`config.mk`:
```
export PLATFORM = asap7
export DESIGN_NAME = user_stream_adder_c0
export DESIGN_NICKNAME = d
export VERILOG_FILES = /design/src/rtl/user_adder_pkg.sv /design/src/rtl/axis_skid_buffer.sv /design/src/rtl/user_stream_adder_c0.sv
export SDC_FILE = /design/constraint.sdc
export NUM_CORES = 2
export LEC_CHECK = 0
export BUFFER_PORTS_ARGS = -buffer_cell BUFx2_ASAP7_75t_R
export CAP_MARGIN = 20
export CORE_MARGIN = 0.5
export CORE_UTILIZATION = 55
export CORNER = BC
export CTS_CLUSTER_SIZE = 40
export DETAILED_ROUTE_END_ITERATION = 16
export PLACE_DENSITY = 0.84
export RECOVER_POWER = 100
export SLEW_MARGIN = 20
export SYNTH_ARGS = -nofsm -noshare
export SYNTH_HDL_FRONTEND = slang
export SYNTH_SLANG_ARGS = --single-unit
```
`constraint.sdc`:
```
# times in ps, capacitances in fF
create_clock -name aclk -period 3720 [get_ports aclk]
set_input_delay 186 -clock aclk [delete_from_list [all_inputs] [get_ports aclk]]
set_output_delay 186 -clock aclk [all_outputs]
set_load 1 [all_outputs]
```
`src/rtl/user_adder_pkg.sv`:
```
// Shared definitions for the c0 stream adder: register map, control bits,
// lane count helper and the skid-buffer state encoding.
package user_adder_pkg;

  localparam int DEF_AXI_DATA_BITS = 512;
  localparam int ADD_LANES         = DEF_AXI_DATA_BITS / 32;

  localparam logic [63:0] ID_VALUE_DEF = 64'hADD0_C000_0000_0001;

  // Register word offsets, selected by addr[5:3]
  localparam logic [2:0] REG_CTRL      = 3'd0;
  localparam logic [2:0] REG_ADD_CONST = 3'd1;
  localparam logic [2:0] REG_BEAT_CNT  = 3'd2;
  localparam logic [2:0] REG_PKT_CNT   = 3'd3;
  localparam logic [2:0] REG_ID        = 3'd4;

  localparam int CTRL_ENABLE_BIT = 0;
  localparam int CTRL_CLR_BIT    = 1;

  typedef enum logic [1:0] {
    BUF_EMPTY = 2'd0,
    BUF_ONE   = 2'd1,
    BUF_FULL  = 2'd2
  } buf_state_t;

  function automatic int lanes_for(input int data_bits);
    return data_bits / 32;
  endfunction

endpackage

```
`src/rtl/axis_skid_buffer.sv`:
```
// Two-entry AXI-Stream register slice (main + skid). Output and s_tready are
// both driven straight from flops, so no combinational path from m_tready.
module axis_skid_buffer
  import user_adder_pkg::*;
#(
  parameter int DATA_BITS = 512,
  parameter int KEEP_BITS = 64,
  parameter int ID_BITS   = 6
) (
  input  logic                 clk,
  input  logic                 rst,
  input  logic [DATA_BITS-1:0] s_tdata,
  input  logic [KEEP_BITS-1:0] s_tkeep,
  input  logic [ID_BITS-1:0]   s_tid,
  input  logic                 s_tlast,
  input  logic                 s_tvalid,
  output logic                 s_tready,
  output logic [DATA_BITS-1:0] m_tdata,
  output logic [KEEP_BITS-1:0] m_tkeep,
  output logic [ID_BITS-1:0]   m_tid,
  output logic                 m_tlast,
  output logic                 m_tvalid,
  input  logic                 m_tready
);

  localparam int PAYLOAD_BITS = DATA_BITS + KEEP_BITS + ID_BITS + 1;

  buf_state_t              state_reg, state_next;
  logic [PAYLOAD_BITS-1:0] main_reg, skid_reg;
  logic [PAYLOAD_BITS-1:0] s_payload;
  logic                    m_valid_reg, ready_reg;
  logic                    accept, drain;
  logic                    load_main_in, load_main_skid, load_skid;

  assign s_payload = {s_tdata, s_tkeep, s_tid, s_tlast};
  assign accept    = s_tvalid & ready_reg;
  assign drain     = m_valid_reg & m_tready;

  always_comb begin
    state_next     = state_reg;
    load_main_in   = 1'b0;
    load_main_skid = 1'b0;
    load_skid      = 1'b0;
    case (state_reg)
      BUF_EMPTY: begin
        if (accept) begin
          state_next   = BUF_ONE;
          load_main_in = 1'b1;
        end
      end
      BUF_ONE: begin
        if (accept && !drain) begin
          state_next = BUF_FULL;
          load_skid  = 1'b1;
        end else if (!accept && drain) begin
          state_next = BUF_EMPTY;
        end else if (accept && drain) begin
          load_main_in = 1'b1;
        end
      end
      BUF_FULL: begin
        // ready is low here, so only a drain can happen
        if (drain) begin
          state_next     = BUF_ONE;
          load_main_skid = 1'b1;
        end
      end
      default: state_next = BUF_EMPTY;
    endcase
  end

  always_ff @(posedge clk or posedge rst) begin
    if (rst) begin
      state_reg   <= BUF_EMPTY;
      main_reg    <= '0;
      skid_reg    <= '0;
      m_valid_reg <= 1'b0;
      ready_reg   <= 1'b0;
    end else begin
      state_reg <= state_next;
      if (load_main_in) begin
        main_reg <= s_payload;
      end else if (load_main_skid) begin
        main_reg <= skid_reg;
      end
      if (load_skid) begin
        skid_reg <= s_payload;
      end
      m_valid_reg <= (state_next != BUF_EMPTY);
      ready_reg   <= (state_next != BUF_FULL);
    end
  end

  assign s_tready = ready_reg;
  assign m_tvalid = m_valid_reg;
  assign {m_tdata, m_tkeep, m_tid, m_tlast} = main_reg;

endmodule

```
`src/rtl/user_stream_adder_c0.sv`:
```
// vFPGA c0 user stage: adds a programmable constant to every 32-bit lane of
// the host stream, with control, status and counters on AXI4-Lite.
module user_stream_adder_c0
  import user_adder_pkg::*;
#(
  parameter int          AXI_DATA_BITS  = 512,
  parameter int          AXIL_DATA_BITS = 64,
  parameter int          AXI_ADDR_BITS  = 64,
  parameter int          PID_BITS       = 6,
  parameter logic [63:0] ID_VALUE       = ID_VALUE_DEF
) (
  input  logic                          aclk,
  input  logic                          areset,
  input  logic [AXI_ADDR_BITS-1:0]      axi_ctrl_awaddr,
  input  logic                          axi_ctrl_awvalid,
  output logic                          axi_ctrl_awready,
  input  logic [AXIL_DATA_BITS-1:0]     axi_ctrl_wdata,
  input  logic [AXIL_DATA_BITS/8-1:0]   axi_ctrl_wstrb,
  input  logic                          axi_ctrl_wvalid,
  output logic                          axi_ctrl_wready,
  output logic [1:0]                    axi_ctrl_bresp,
  output logic                          axi_ctrl_bvalid,
  input  logic                          axi_ctrl_bready,
  input  logic [AXI_ADDR_BITS-1:0]      axi_ctrl_araddr,
  input  logic                          axi_ctrl_arvalid,
  output logic                          axi_ctrl_arready,
  output logic [AXIL_DATA_BITS-1:0]     axi_ctrl_rdata,
  output logic [1:0]                    axi_ctrl_rresp,
  output logic                          axi_ctrl_rvalid,
  input  logic                          axi_ctrl_rready,
  input  logic [AXI_DATA_BITS-1:0]      s_axis_host_sink_tdata,
  input  logic [AXI_DATA_BITS/8-1:0]    s_axis_host_sink_tkeep,
  input  logic [PID_BITS-1:0]           s_axis_host_sink_tid,
  input  logic                          s_axis_host_sink_tlast,
  input  logic                          s_axis_host_sink_tvalid,
  output logic                          s_axis_host_sink_tready,
  output logic [AXI_DATA_BITS-1:0]      m_axis_host_src_tdata,
  output logic [AXI_DATA_BITS/8-1:0]    m_axis_host_src_tkeep,
  output logic [PID_BITS-1:0]           m_axis_host_src_tid,
  output logic                          m_axis_host_src_tlast,
  output logic                          m_axis_host_src_tvalid,
  input  logic                          m_axis_host_src_tready
);

  localparam int LANES = lanes_for(AXI_DATA_BITS);

  // Reset asserts immediately, releases on a clock edge
  logic [1:0] rst_pipe;
  logic       rst;

  always_ff @(posedge aclk or posedge areset) begin
    if (areset) begin
      rst_pipe <= 2'b11;
    end else begin
      rst_pipe <= {rst_pipe[0], 1'b0};
    end
  end

  assign rst = rst_pipe[1];

  logic                      enable_reg;
  logic [31:0]               add_const_reg, add_const_wr;
  logic [63:0]               beat_cnt_reg, pkt_cnt_reg;
  logic                      awready_reg, bvalid_reg, arready_reg, rvalid_reg;
  logic [AXIL_DATA_BITS-1:0] rdata_reg;
  logic [63:0]               rd_word;
  logic [2:0]                wr_sel, rd_sel;
  logic                      wr_fire, rd_fire, clr_cnt, sink_accept;
  logic [AXI_DATA_BITS-1:0]  sum_data;

  assign wr_sel  = axi_ctrl_awaddr[5:3];
  assign rd_sel  = axi_ctrl_araddr[5:3];
  assign wr_fire = awready_reg & axi_ctrl_awvalid & axi_ctrl_wvalid;
  assign rd_fire = arready_reg & axi_ctrl_arvalid;
  assign clr_cnt = wr_fire && (wr_sel == REG_CTRL) && axi_ctrl_wstrb[0]
                   && axi_ctrl_wdata[CTRL_CLR_BIT];

  genvar gi;
  generate
    for (gi = 0; gi < 4; gi++) begin : g_const_byte
      assign add_const_wr[gi*8 +: 8] = axi_ctrl_wstrb[gi] ? axi_ctrl_wdata[gi*8 +: 8]
                                                          : add_const_reg[gi*8 +: 8];
    end
  endgenerate

  always_ff @(posedge aclk or posedge rst) begin
    if (rst) begin
      awready_reg   <= 1'b0;
      bvalid_reg    <= 1'b0;
      enable_reg    <= 1'b0;
      add_const_reg <= '0;
    end else begin
      awready_reg <= axi_ctrl_awvalid & axi_ctrl_wvalid & ~bvalid_reg & ~awready_reg;
      if (wr_fire) begin
        bvalid_reg <= 1'b1;
      end else if (axi_ctrl_bready) begin
        bvalid_reg <= 1'b0;
      end
      if (wr_fire && (wr_sel == REG_CTRL) && axi_ctrl_wstrb[0]) begin
        enable_reg <= axi_ctrl_wdata[CTRL_ENABLE_BIT];
      end
      if (wr_fire && (wr_sel == REG_ADD_CONST)) begin
        add_const_reg <= add_const_wr;
      end
    end
  end

  always_comb begin
    rd_word = '0;
    case (rd_sel)
      REG_CTRL:      rd_word[CTRL_ENABLE_BIT] = enable_reg;
      REG_ADD_CONST: rd_word[31:0] = add_const_reg;
      REG_BEAT_CNT:  rd_word = beat_cnt_reg;
      REG_PKT_CNT:   rd_word = pkt_cnt_reg;
      REG_ID:        rd_word = ID_VALUE;
      default:       rd_word = '0;
    endcase
  end

  always_ff @(posedge aclk or posedge rst) begin
    if (rst) begin
      arready_reg <= 1'b0;
      rvalid_reg  <= 1'b0;
      rdata_reg   <= '0;
    end else begin
      arready_reg <= axi_ctrl_arvalid & ~rvalid_reg & ~arready_reg;
      if (rd_fire) begin
        rvalid_reg <= 1'b1;
        rdata_reg  <= rd_word[AXIL_DATA_BITS-1:0];
      end else if (axi_ctrl_rready) begin
        rvalid_reg <= 1'b0;
      end
    end
  end

  assign axi_ctrl_awready = awready_reg;
  assign axi_ctrl_wready  = awready_reg;
  assign axi_ctrl_bvalid  = bvalid_reg;
  assign axi_ctrl_bresp   = 2'b00;
  assign axi_ctrl_arready = arready_reg;
  assign axi_ctrl_rvalid  = rvalid_reg;
  assign axi_ctrl_rdata   = rdata_reg;
  assign axi_ctrl_rresp   = 2'b00;

  assign sink_accept = s_axis_host_sink_tvalid & s_axis_host_sink_tready;

  // A clear on the same edge as an accepted beat wins over the increment
  always_ff @(posedge aclk or posedge rst) begin
    if (rst) begin
      beat_cnt_reg <= '0;
      pkt_cnt_reg  <= '0;
    end else if (clr_cnt) begin
      beat_cnt_reg <= '0;
      pkt_cnt_reg  <= '0;
    end else if (sink_accept) begin
      beat_cnt_reg <= beat_cnt_reg + 64'd1;
      if (s_axis_host_sink_tlast) begin
        pkt_cnt_reg <= pkt_cnt_reg + 64'd1;
      end
    end
  end

  // Lanes are summed on the way into the buffer, so buffered beats keep
  // the constant that was live when they were accepted
  generate
    for (gi = 0; gi < LANES; gi++) begin : g_lane
      assign sum_data[gi*32 +: 32] = enable_reg
          ? s_axis_host_sink_tdata[gi*32 +: 32] + add_const_reg
          : s_axis_host_sink_tdata[gi*32 +: 32];
    end
  endgenerate

  axis_skid_buffer #(
    .DATA_BITS (AXI_DATA_BITS),
    .KEEP_BITS (AXI_DATA_BITS/8),
    .ID_BITS   (PID_BITS)
  ) u_skid (
    .clk      (aclk),
    .rst      (rst),
    .s_tdata  (sum_data),
    .s_tkeep  (s_axis_host_sink_tkeep),
    .s_tid    (s_axis_host_sink_tid),
    .s_tlast  (s_axis_host_sink_tlast),
    .s_tvalid (s_axis_host_sink_tvalid),
    .s_tready (s_axis_host_sink_tready),
    .m_tdata  (m_axis_host_src_tdata),
    .m_tkeep  (m_axis_host_src_tkeep),
    .m_tid    (m_axis_host_src_tid),
    .m_tlast  (m_axis_host_src_tlast),
    .m_tvalid (m_axis_host_src_tvalid),
    .m_tready (m_axis_host_src_tready)
  );

  logic unused_bits;
  assign unused_bits = ^{axi_ctrl_awaddr[AXI_ADDR_BITS-1:6], axi_ctrl_awaddr[2:0],
                         axi_ctrl_araddr[AXI_ADDR_BITS-1:6], axi_ctrl_araddr[2:0],
                         axi_ctrl_wdata[AXIL_DATA_BITS-1:32],
                         axi_ctrl_wstrb[AXIL_DATA_BITS/8-1:4]};

endmodule

```
---- Word level (Yosys, flattened, before mapping) ----
Index checks and enable logic that the tools add are counted.
word-level totals
  flip-flop bits (word level) ............. 1401
  bits of input ports ..................... 792
  output and inout bits ................... 658
  logic and storage cells ................. 125
operators by class
  add/sub/neg operators ................... 18
  equality and inequality tests ........... 8
  muxes and demuxes ....................... 44
  bitwise operators ....................... 14
  reductions and logical operators ........ 23
operators with widths
  cell                                            count
  2-to-1 mux 583 bit                              2
  adder 32 bit                                    16
  2-to-1 mux 32 bit                               16
  2-to-1 mux 64 bit                               5
  adder 64 x 1 -> 64 bit (second input constant)  2
  case mux 32 bit (3 select lines)                1
  case mux 31 bit (3 select lines)                1
  2-to-1 mux 1 bit                                12
  nonzero test 2 bit                              6
  AND 1 bit                                       10
  AND reduction 2 bit                             5
  2-to-1 mux 2 bit                                4
  logical AND 1 bit                               7
  == test 3 x 1 -> 1 bit (second input constant)  2
  == test 3 x 2 -> 1 bit (second input constant)  2
  logical NOT 3 bit                               2
  case mux 2 bit (3 select lines)                 1
  case mux 1 bit (5 select lines)                 1
  inverter 1 bit                                  4
  == test 3 bit (second input constant)           1
  == test 2 x 1 -> 1 bit (second input constant)  1
  == test 2 bit (second input constant)           1
  logical NOT 1 bit                               2
  logical NOT 2 bit                               1
  other kinds (2)                                 2

---- Depth between registers and ports, before layout ----
  word-level depth ........................ 7
  mapped depth ............................ 15
  gate-level depth less buffers ........... 13

---- Cells and area by module ----
Synthesis repeated with hierarchy kept, for this count alone.
second synthesis, totals
  cells, all modules ...................... 13130
  area, all modules ....................... 1702.900 µm²
modules (own cells, without submodules)
  module                times used  cells an instance  area each (µm²)  sequential area each (µm²)
  user_stream_adder_c0  1           7779               893.754          87.567
  axis_skid_buffer      1           5351               809.146          443.524

---- Worst setup path before layout ----
No wires, ideal clock.
  path type ............................... input to register
  start ................................... input port s_axis_host_sink_tvalid
  end ..................................... register pkt_cnt_reg[45]
  setup time .............................. 14.5 ps
  data arrival time ....................... 452.5 ps
  slack ................................... 3253.0 ps
  stages on the path ...................... 11
  buffers on the path ..................... 1
  cell sequence ........................... INVx1 > OR5x2 > OR4x1 > BUFx6f > OR3x2 > OR2x6 > OR3x2 > OR2x6 > OR3x2 > XOR2x2 > AND2x4
on the way
  longest elaborated chain between the ends .. 3
ends and longest elaborated chain
  what                           line                         text
  start: declaration             user_stream_adder_c0.sv:35   input logic s_axis_host_sink_tvalid,
  AND 1 bit                      user_stream_adder_c0.sv:145  assign sink_accept = s_axis_host_sink_tvalid & s_axis_host_sink_tready;
  nonzero test 2 bit (no line)   --
  AND reduction 2 bit (no line)  --
  end signal: assignment         user_stream_adder_c0.sv:158  pkt_cnt_reg <= pkt_cnt_reg + 64'd1;
  end: declaration               user_stream_adder_c0.sv:63   logic [63:0] beat_cnt_reg, pkt_cnt_reg;
No other way between the ends.
A chain may end at the register's enable or synchronous reset.

---- Worst setup path after layout ----
  start ................................... input port m_axis_host_src_tready
  end ..................................... register u_skid.skid_reg[454]
on the way
  longest elaborated chain between the ends .. 5
ends and longest elaborated chain
  what                    line                        text
  start: declaration      user_stream_adder_c0.sv:42  input logic m_axis_host_src_tready
  AND 1 bit               axis_skid_buffer.sv:37      assign drain = m_valid_reg & m_tready;
  logical NOT 1 bit       axis_skid_buffer.sv:52      if (accept && !drain) begin
  logical AND 1 bit       axis_skid_buffer.sv:52
  2-to-1 mux 1 bit        axis_skid_buffer.sv:52
  2-to-1 mux 1 bit        axis_skid_buffer.sv:44      case (state_reg)
  end signal: assignment  axis_skid_buffer.sv:87      skid_reg <= s_payload;
  end: declaration        axis_skid_buffer.sv:29      logic [PAYLOAD_BITS-1:0] main_reg, skid_reg;
No other way between the ends.

==> results.sh <==
export IMPL_wl_um=58800
export IMPL_cp_start_kind="input port"
export IMPL_vias=138191
export IMPL_cts_post_setup_buffers_inserted=0
export IMPL_numCtsBuffers=82
export IMPL_min_path_type="reg2reg"
export IMPL_ctsHoldBuffers=0
export IMPL_fmax_ghz=1.09
export IMPL_synthTopCellsByArea="DFFASRHQNx1 (32%), XNOR2x2 (11%), AO21x1 (6.6%)"
export IMPL_avgSynthCellArea_um2=0.134
export IMPL_antennaDiodeCount=0
export IMPL_power_leakage_nw=1090
export IMPL_via_per_inst=9.09
export IMPL_drtPass1Iterations=6
export IMPL_numPlacedInstances=15044
export IMPL_root_buffer="BUFx16f"
export IMPL_cts_max_path_buffers=4
export IMPL_worst_pin_slew_ps=596
export IMPL_core_area_um2=3010
export IMPL_grt_start_max_net_pins=123
export IMPL_synth_top_area_share_pct=31.9
export IMPL_die_y_um=56.0
export IMPL_slew_headroom_pct=-86.1
export IMPL_p_per_area_nw_per_um2=1850
export IMPL_drt_iter0_drc=3989
export IMPL_cts_max_level=3
export IMPL_critPathRequiredTime_ps=3795
export IMPL_grt_overflow=0
export IMPL_crit_type="in2reg"
export IMPL_clk_latency_ps=101
export IMPL_final_cell_mix="DFFASRHQNx1 (1401), TIEHIx1 (1401), BUFx2 (1374)"
export IMPL_die_area_um2=3130
export IMPL_fin_total_pwr_w=0.00338
export IMPL_synth_top_area_cell="DFFASRHQNx1"
export IMPL_place_congestion=0.668
export IMPL_cpMaxStageDelayCell="BUFx2"
export IMPL_ctsResizeCount=0
export IMPL_slew_violations=352
export IMPL_irDropWorstVdd_v=0.00121
export IMPL_final_cells=15209
export IMPL_crit_buf_inv=5
export IMPL_path_cells="BUFx2 -> AND2x2 -> NOR2x1 -> AND2x2 -> NAND2x1 -> BUFx2 -> BUFx2 -> BUFx2 -> BUFx2 -> OA31x2"
export IMPL_grt_pass1_vias=115259
export IMPL_cpMostUsedCell="BUFx2"
export IMPL_synth_cells=12455
export IMPL_synth_main_ff_cell="DFFASRHQNx1"
export IMPL_synth_adder_area_share_pct=1.60
export IMPL_violations="capacitance limit, slew limit"
export IMPL_clkSinkCount=1401
export IMPL_synth_xor_xnor_area_share_pct=11.8
export IMPL_register_area_um2=531
export IMPL_grt_pass1_wl_um=79500
export IMPL_finClkSkew_ps=14.2
export IMPL_critPathTopFamily="buffers and inverters"
export IMPL_synth_cell_types=52
export IMPL_cts_tree="done"
export IMPL_tns_ps=0
export IMPL_io_pins=1450
export IMPL_portBuffers=1287
export IMPL_grt_total_usage_pct=21.5
export IMPL_seq_area_frac_synth_pct=31.9
export IMPL_ys_warn_count=1
export IMPL_synth_comb_area_leader="compound AO/OA/AOI/OAI gates"
export IMPL_finalHoldViolCount=0
export IMPL_area_growth_syn_to_layout_pct=10.3
export IMPL_outcome="complete, but fails checks"
export IMPL_drc=0
export IMPL_die_w_um=56.0
export IMPL_rsz0062_at_grt="no"
export IMPL_synth_simple_gate_area_share_pct=19.4
export IMPL_drive_gt1_share_pct=41.5
export IMPL_fin_crit_ps=918
export IMPL_worst_setup_path_end_kind="register"
export IMPL_cpPeakStageDelay_ps=113
export IMPL_netlist_area_um2=1660
export IMPL_final_setup_viol_count=0
export IMPL_antenna_left=0
export IMPL_fillers=15367
export IMPL_nets=15348
export IMPL_post_route_period_util_pct=24.7
export IMPL_cp_arrival_ps=993
export IMPL_cap_violations=5
export IMPL_routedWlPerCell_um=3.86
export IMPL_place_detailed_hpwl_um=43100
export IMPL_synth_compound_area_share_pct=28.5
export IMPL_critPathMaxFanout=78
export IMPL_path_clk_slew_ps=14
export IMPL_synth_async_reset_ratio_pct=100
export IMPL_synth_ff_latch_count=1401
export IMPL_floorplan_initialDensity_pct=55.3
export IMPL_row_count=203
export IMPL_multi_input_area_um2=1020
metal layers:
metal  up-vias  wire (um)  GRT usage, %
M7           -         59         0.157
M6          20        143         0.159
M5         138       2890          6.15
M4        1976      14600          16.7
M3       15379      25600          39.4
M2       74970      15400          44.6
M1       45708          -             -
logic make-up after synthesis:
group	Yosys count
other cells	2
flops	1401
buf+inv	1989
fa+ha+maj	194
simple gates	3561
xor+xnor	1223
compound gates	4085
cells in the mapped netlist (6+ instances only):
cell / count
NAND3x1: 35
AOI211x1: 78
NAND2x1: 886
XNOR2x2: 1118
AO32x1: 107
AO221x1: 132
INVx1: 1122
XOR2x2: 105
AOI22x1: 20
AO21x1: 1253
AND2x2: 1084
AO31x2: 38
AOI221x1: 25
AND5x1: 27
OR3x2: 6
OR3x1: 221
OR4x1: 100
OA222x2: 46
OAI22x1: 310
AND4x1: 107
OA211x2: 439
OR2x2: 442
OAI21x1: 247
OR4x2: 6
NOR3x1: 56
AO222x2: 30
BUFx2: 861
FAx1: 16
OA22x2: 82
NOR2x1: 148
OA31x2: 53
OA221x2: 9
AO22x1: 152
AND3x1: 408
OR5x1: 19
AO211x2: 33
MAJx2: 178
DFFASRHQNx1: 1401
AOI21x1: 290
OA21x2: 740
OR3x4: 6
where the power goes:
| part | internal, W | switching [W] | total, W | leakage [nW] |
|---|---|---|---|---|
| registers | 0.000933 | 0.000173 | 0.00111 | 167 |
| clock network | 0.000313 | 0.000228 | 0.000542 | 42.3 |
| logic | 0.000881 | 0.000855 | 0.00174 | 877 |
| total | 0.00213 | 0.00126 | 0.00338 | 1090 |
worst paths after layout:
check | slack (ps) | endpoint | start | cells after the start
max | 2802 | u_skid.skid_reg[454] | m_axis_host_src_tready | 10
min | 33 | rst_pipe[1] | rst_pipe[0] | 1
max reg2reg | 2815 | u_skid.skid_reg[454] | u_skid.m_tvalid | 10
min reg2reg | 33 | rst_pipe[1] | rst_pipe[0] | 1
max in group asynchronous | 3051 | u_skid.skid_reg[65] | rst_pipe[1] | 6
min in group asynchronous | 55 | beat_cnt_reg[32] | rst_pipe[1] | 1
per-stage QoR:
stage | utilization [%] | setup WS [ps] | hold slack (ps) | instance area, um^2
final | 60.9 | 2802 | 32.6 | 1830
after global routing | 60.9 | 2819 | 34.3 | 1830
after CTS | 60.9 | 3140 | 32.4 | 1830
after detailed placement | 59.4 | 3040 | 32.2 | 1790
after global placement | 59.4 | 3044 | 31.4 | 1790
after floorplan | - | 961 | 30.8 | 1720
area by class of cell:
cell class / count / area share (%)
multi-input cells: 9063 / 55.6
flip-flops and latches: 1401 / 29.0
clock buffers: 101 / 2.06
tie cells: 1406 / 3.35
clock inverters: 41 / 0.339
inverters: 1122 / 2.70
repair buffers: 1464 / 6.02
well taps: 611 / 0.972
worst reg2reg max path, stage delays in order (launching register included):
cell         delay [ps]
DFFASRHQNx1          60
INVx1                23
AND2x2               60
NOR2x1               89
AND2x2               27
NAND2x1             109
BUFx2                72
BUFx2                86
BUFx2               108
BUFx2               124
OA31x2              126
Power figures use the tool's default switching activity.
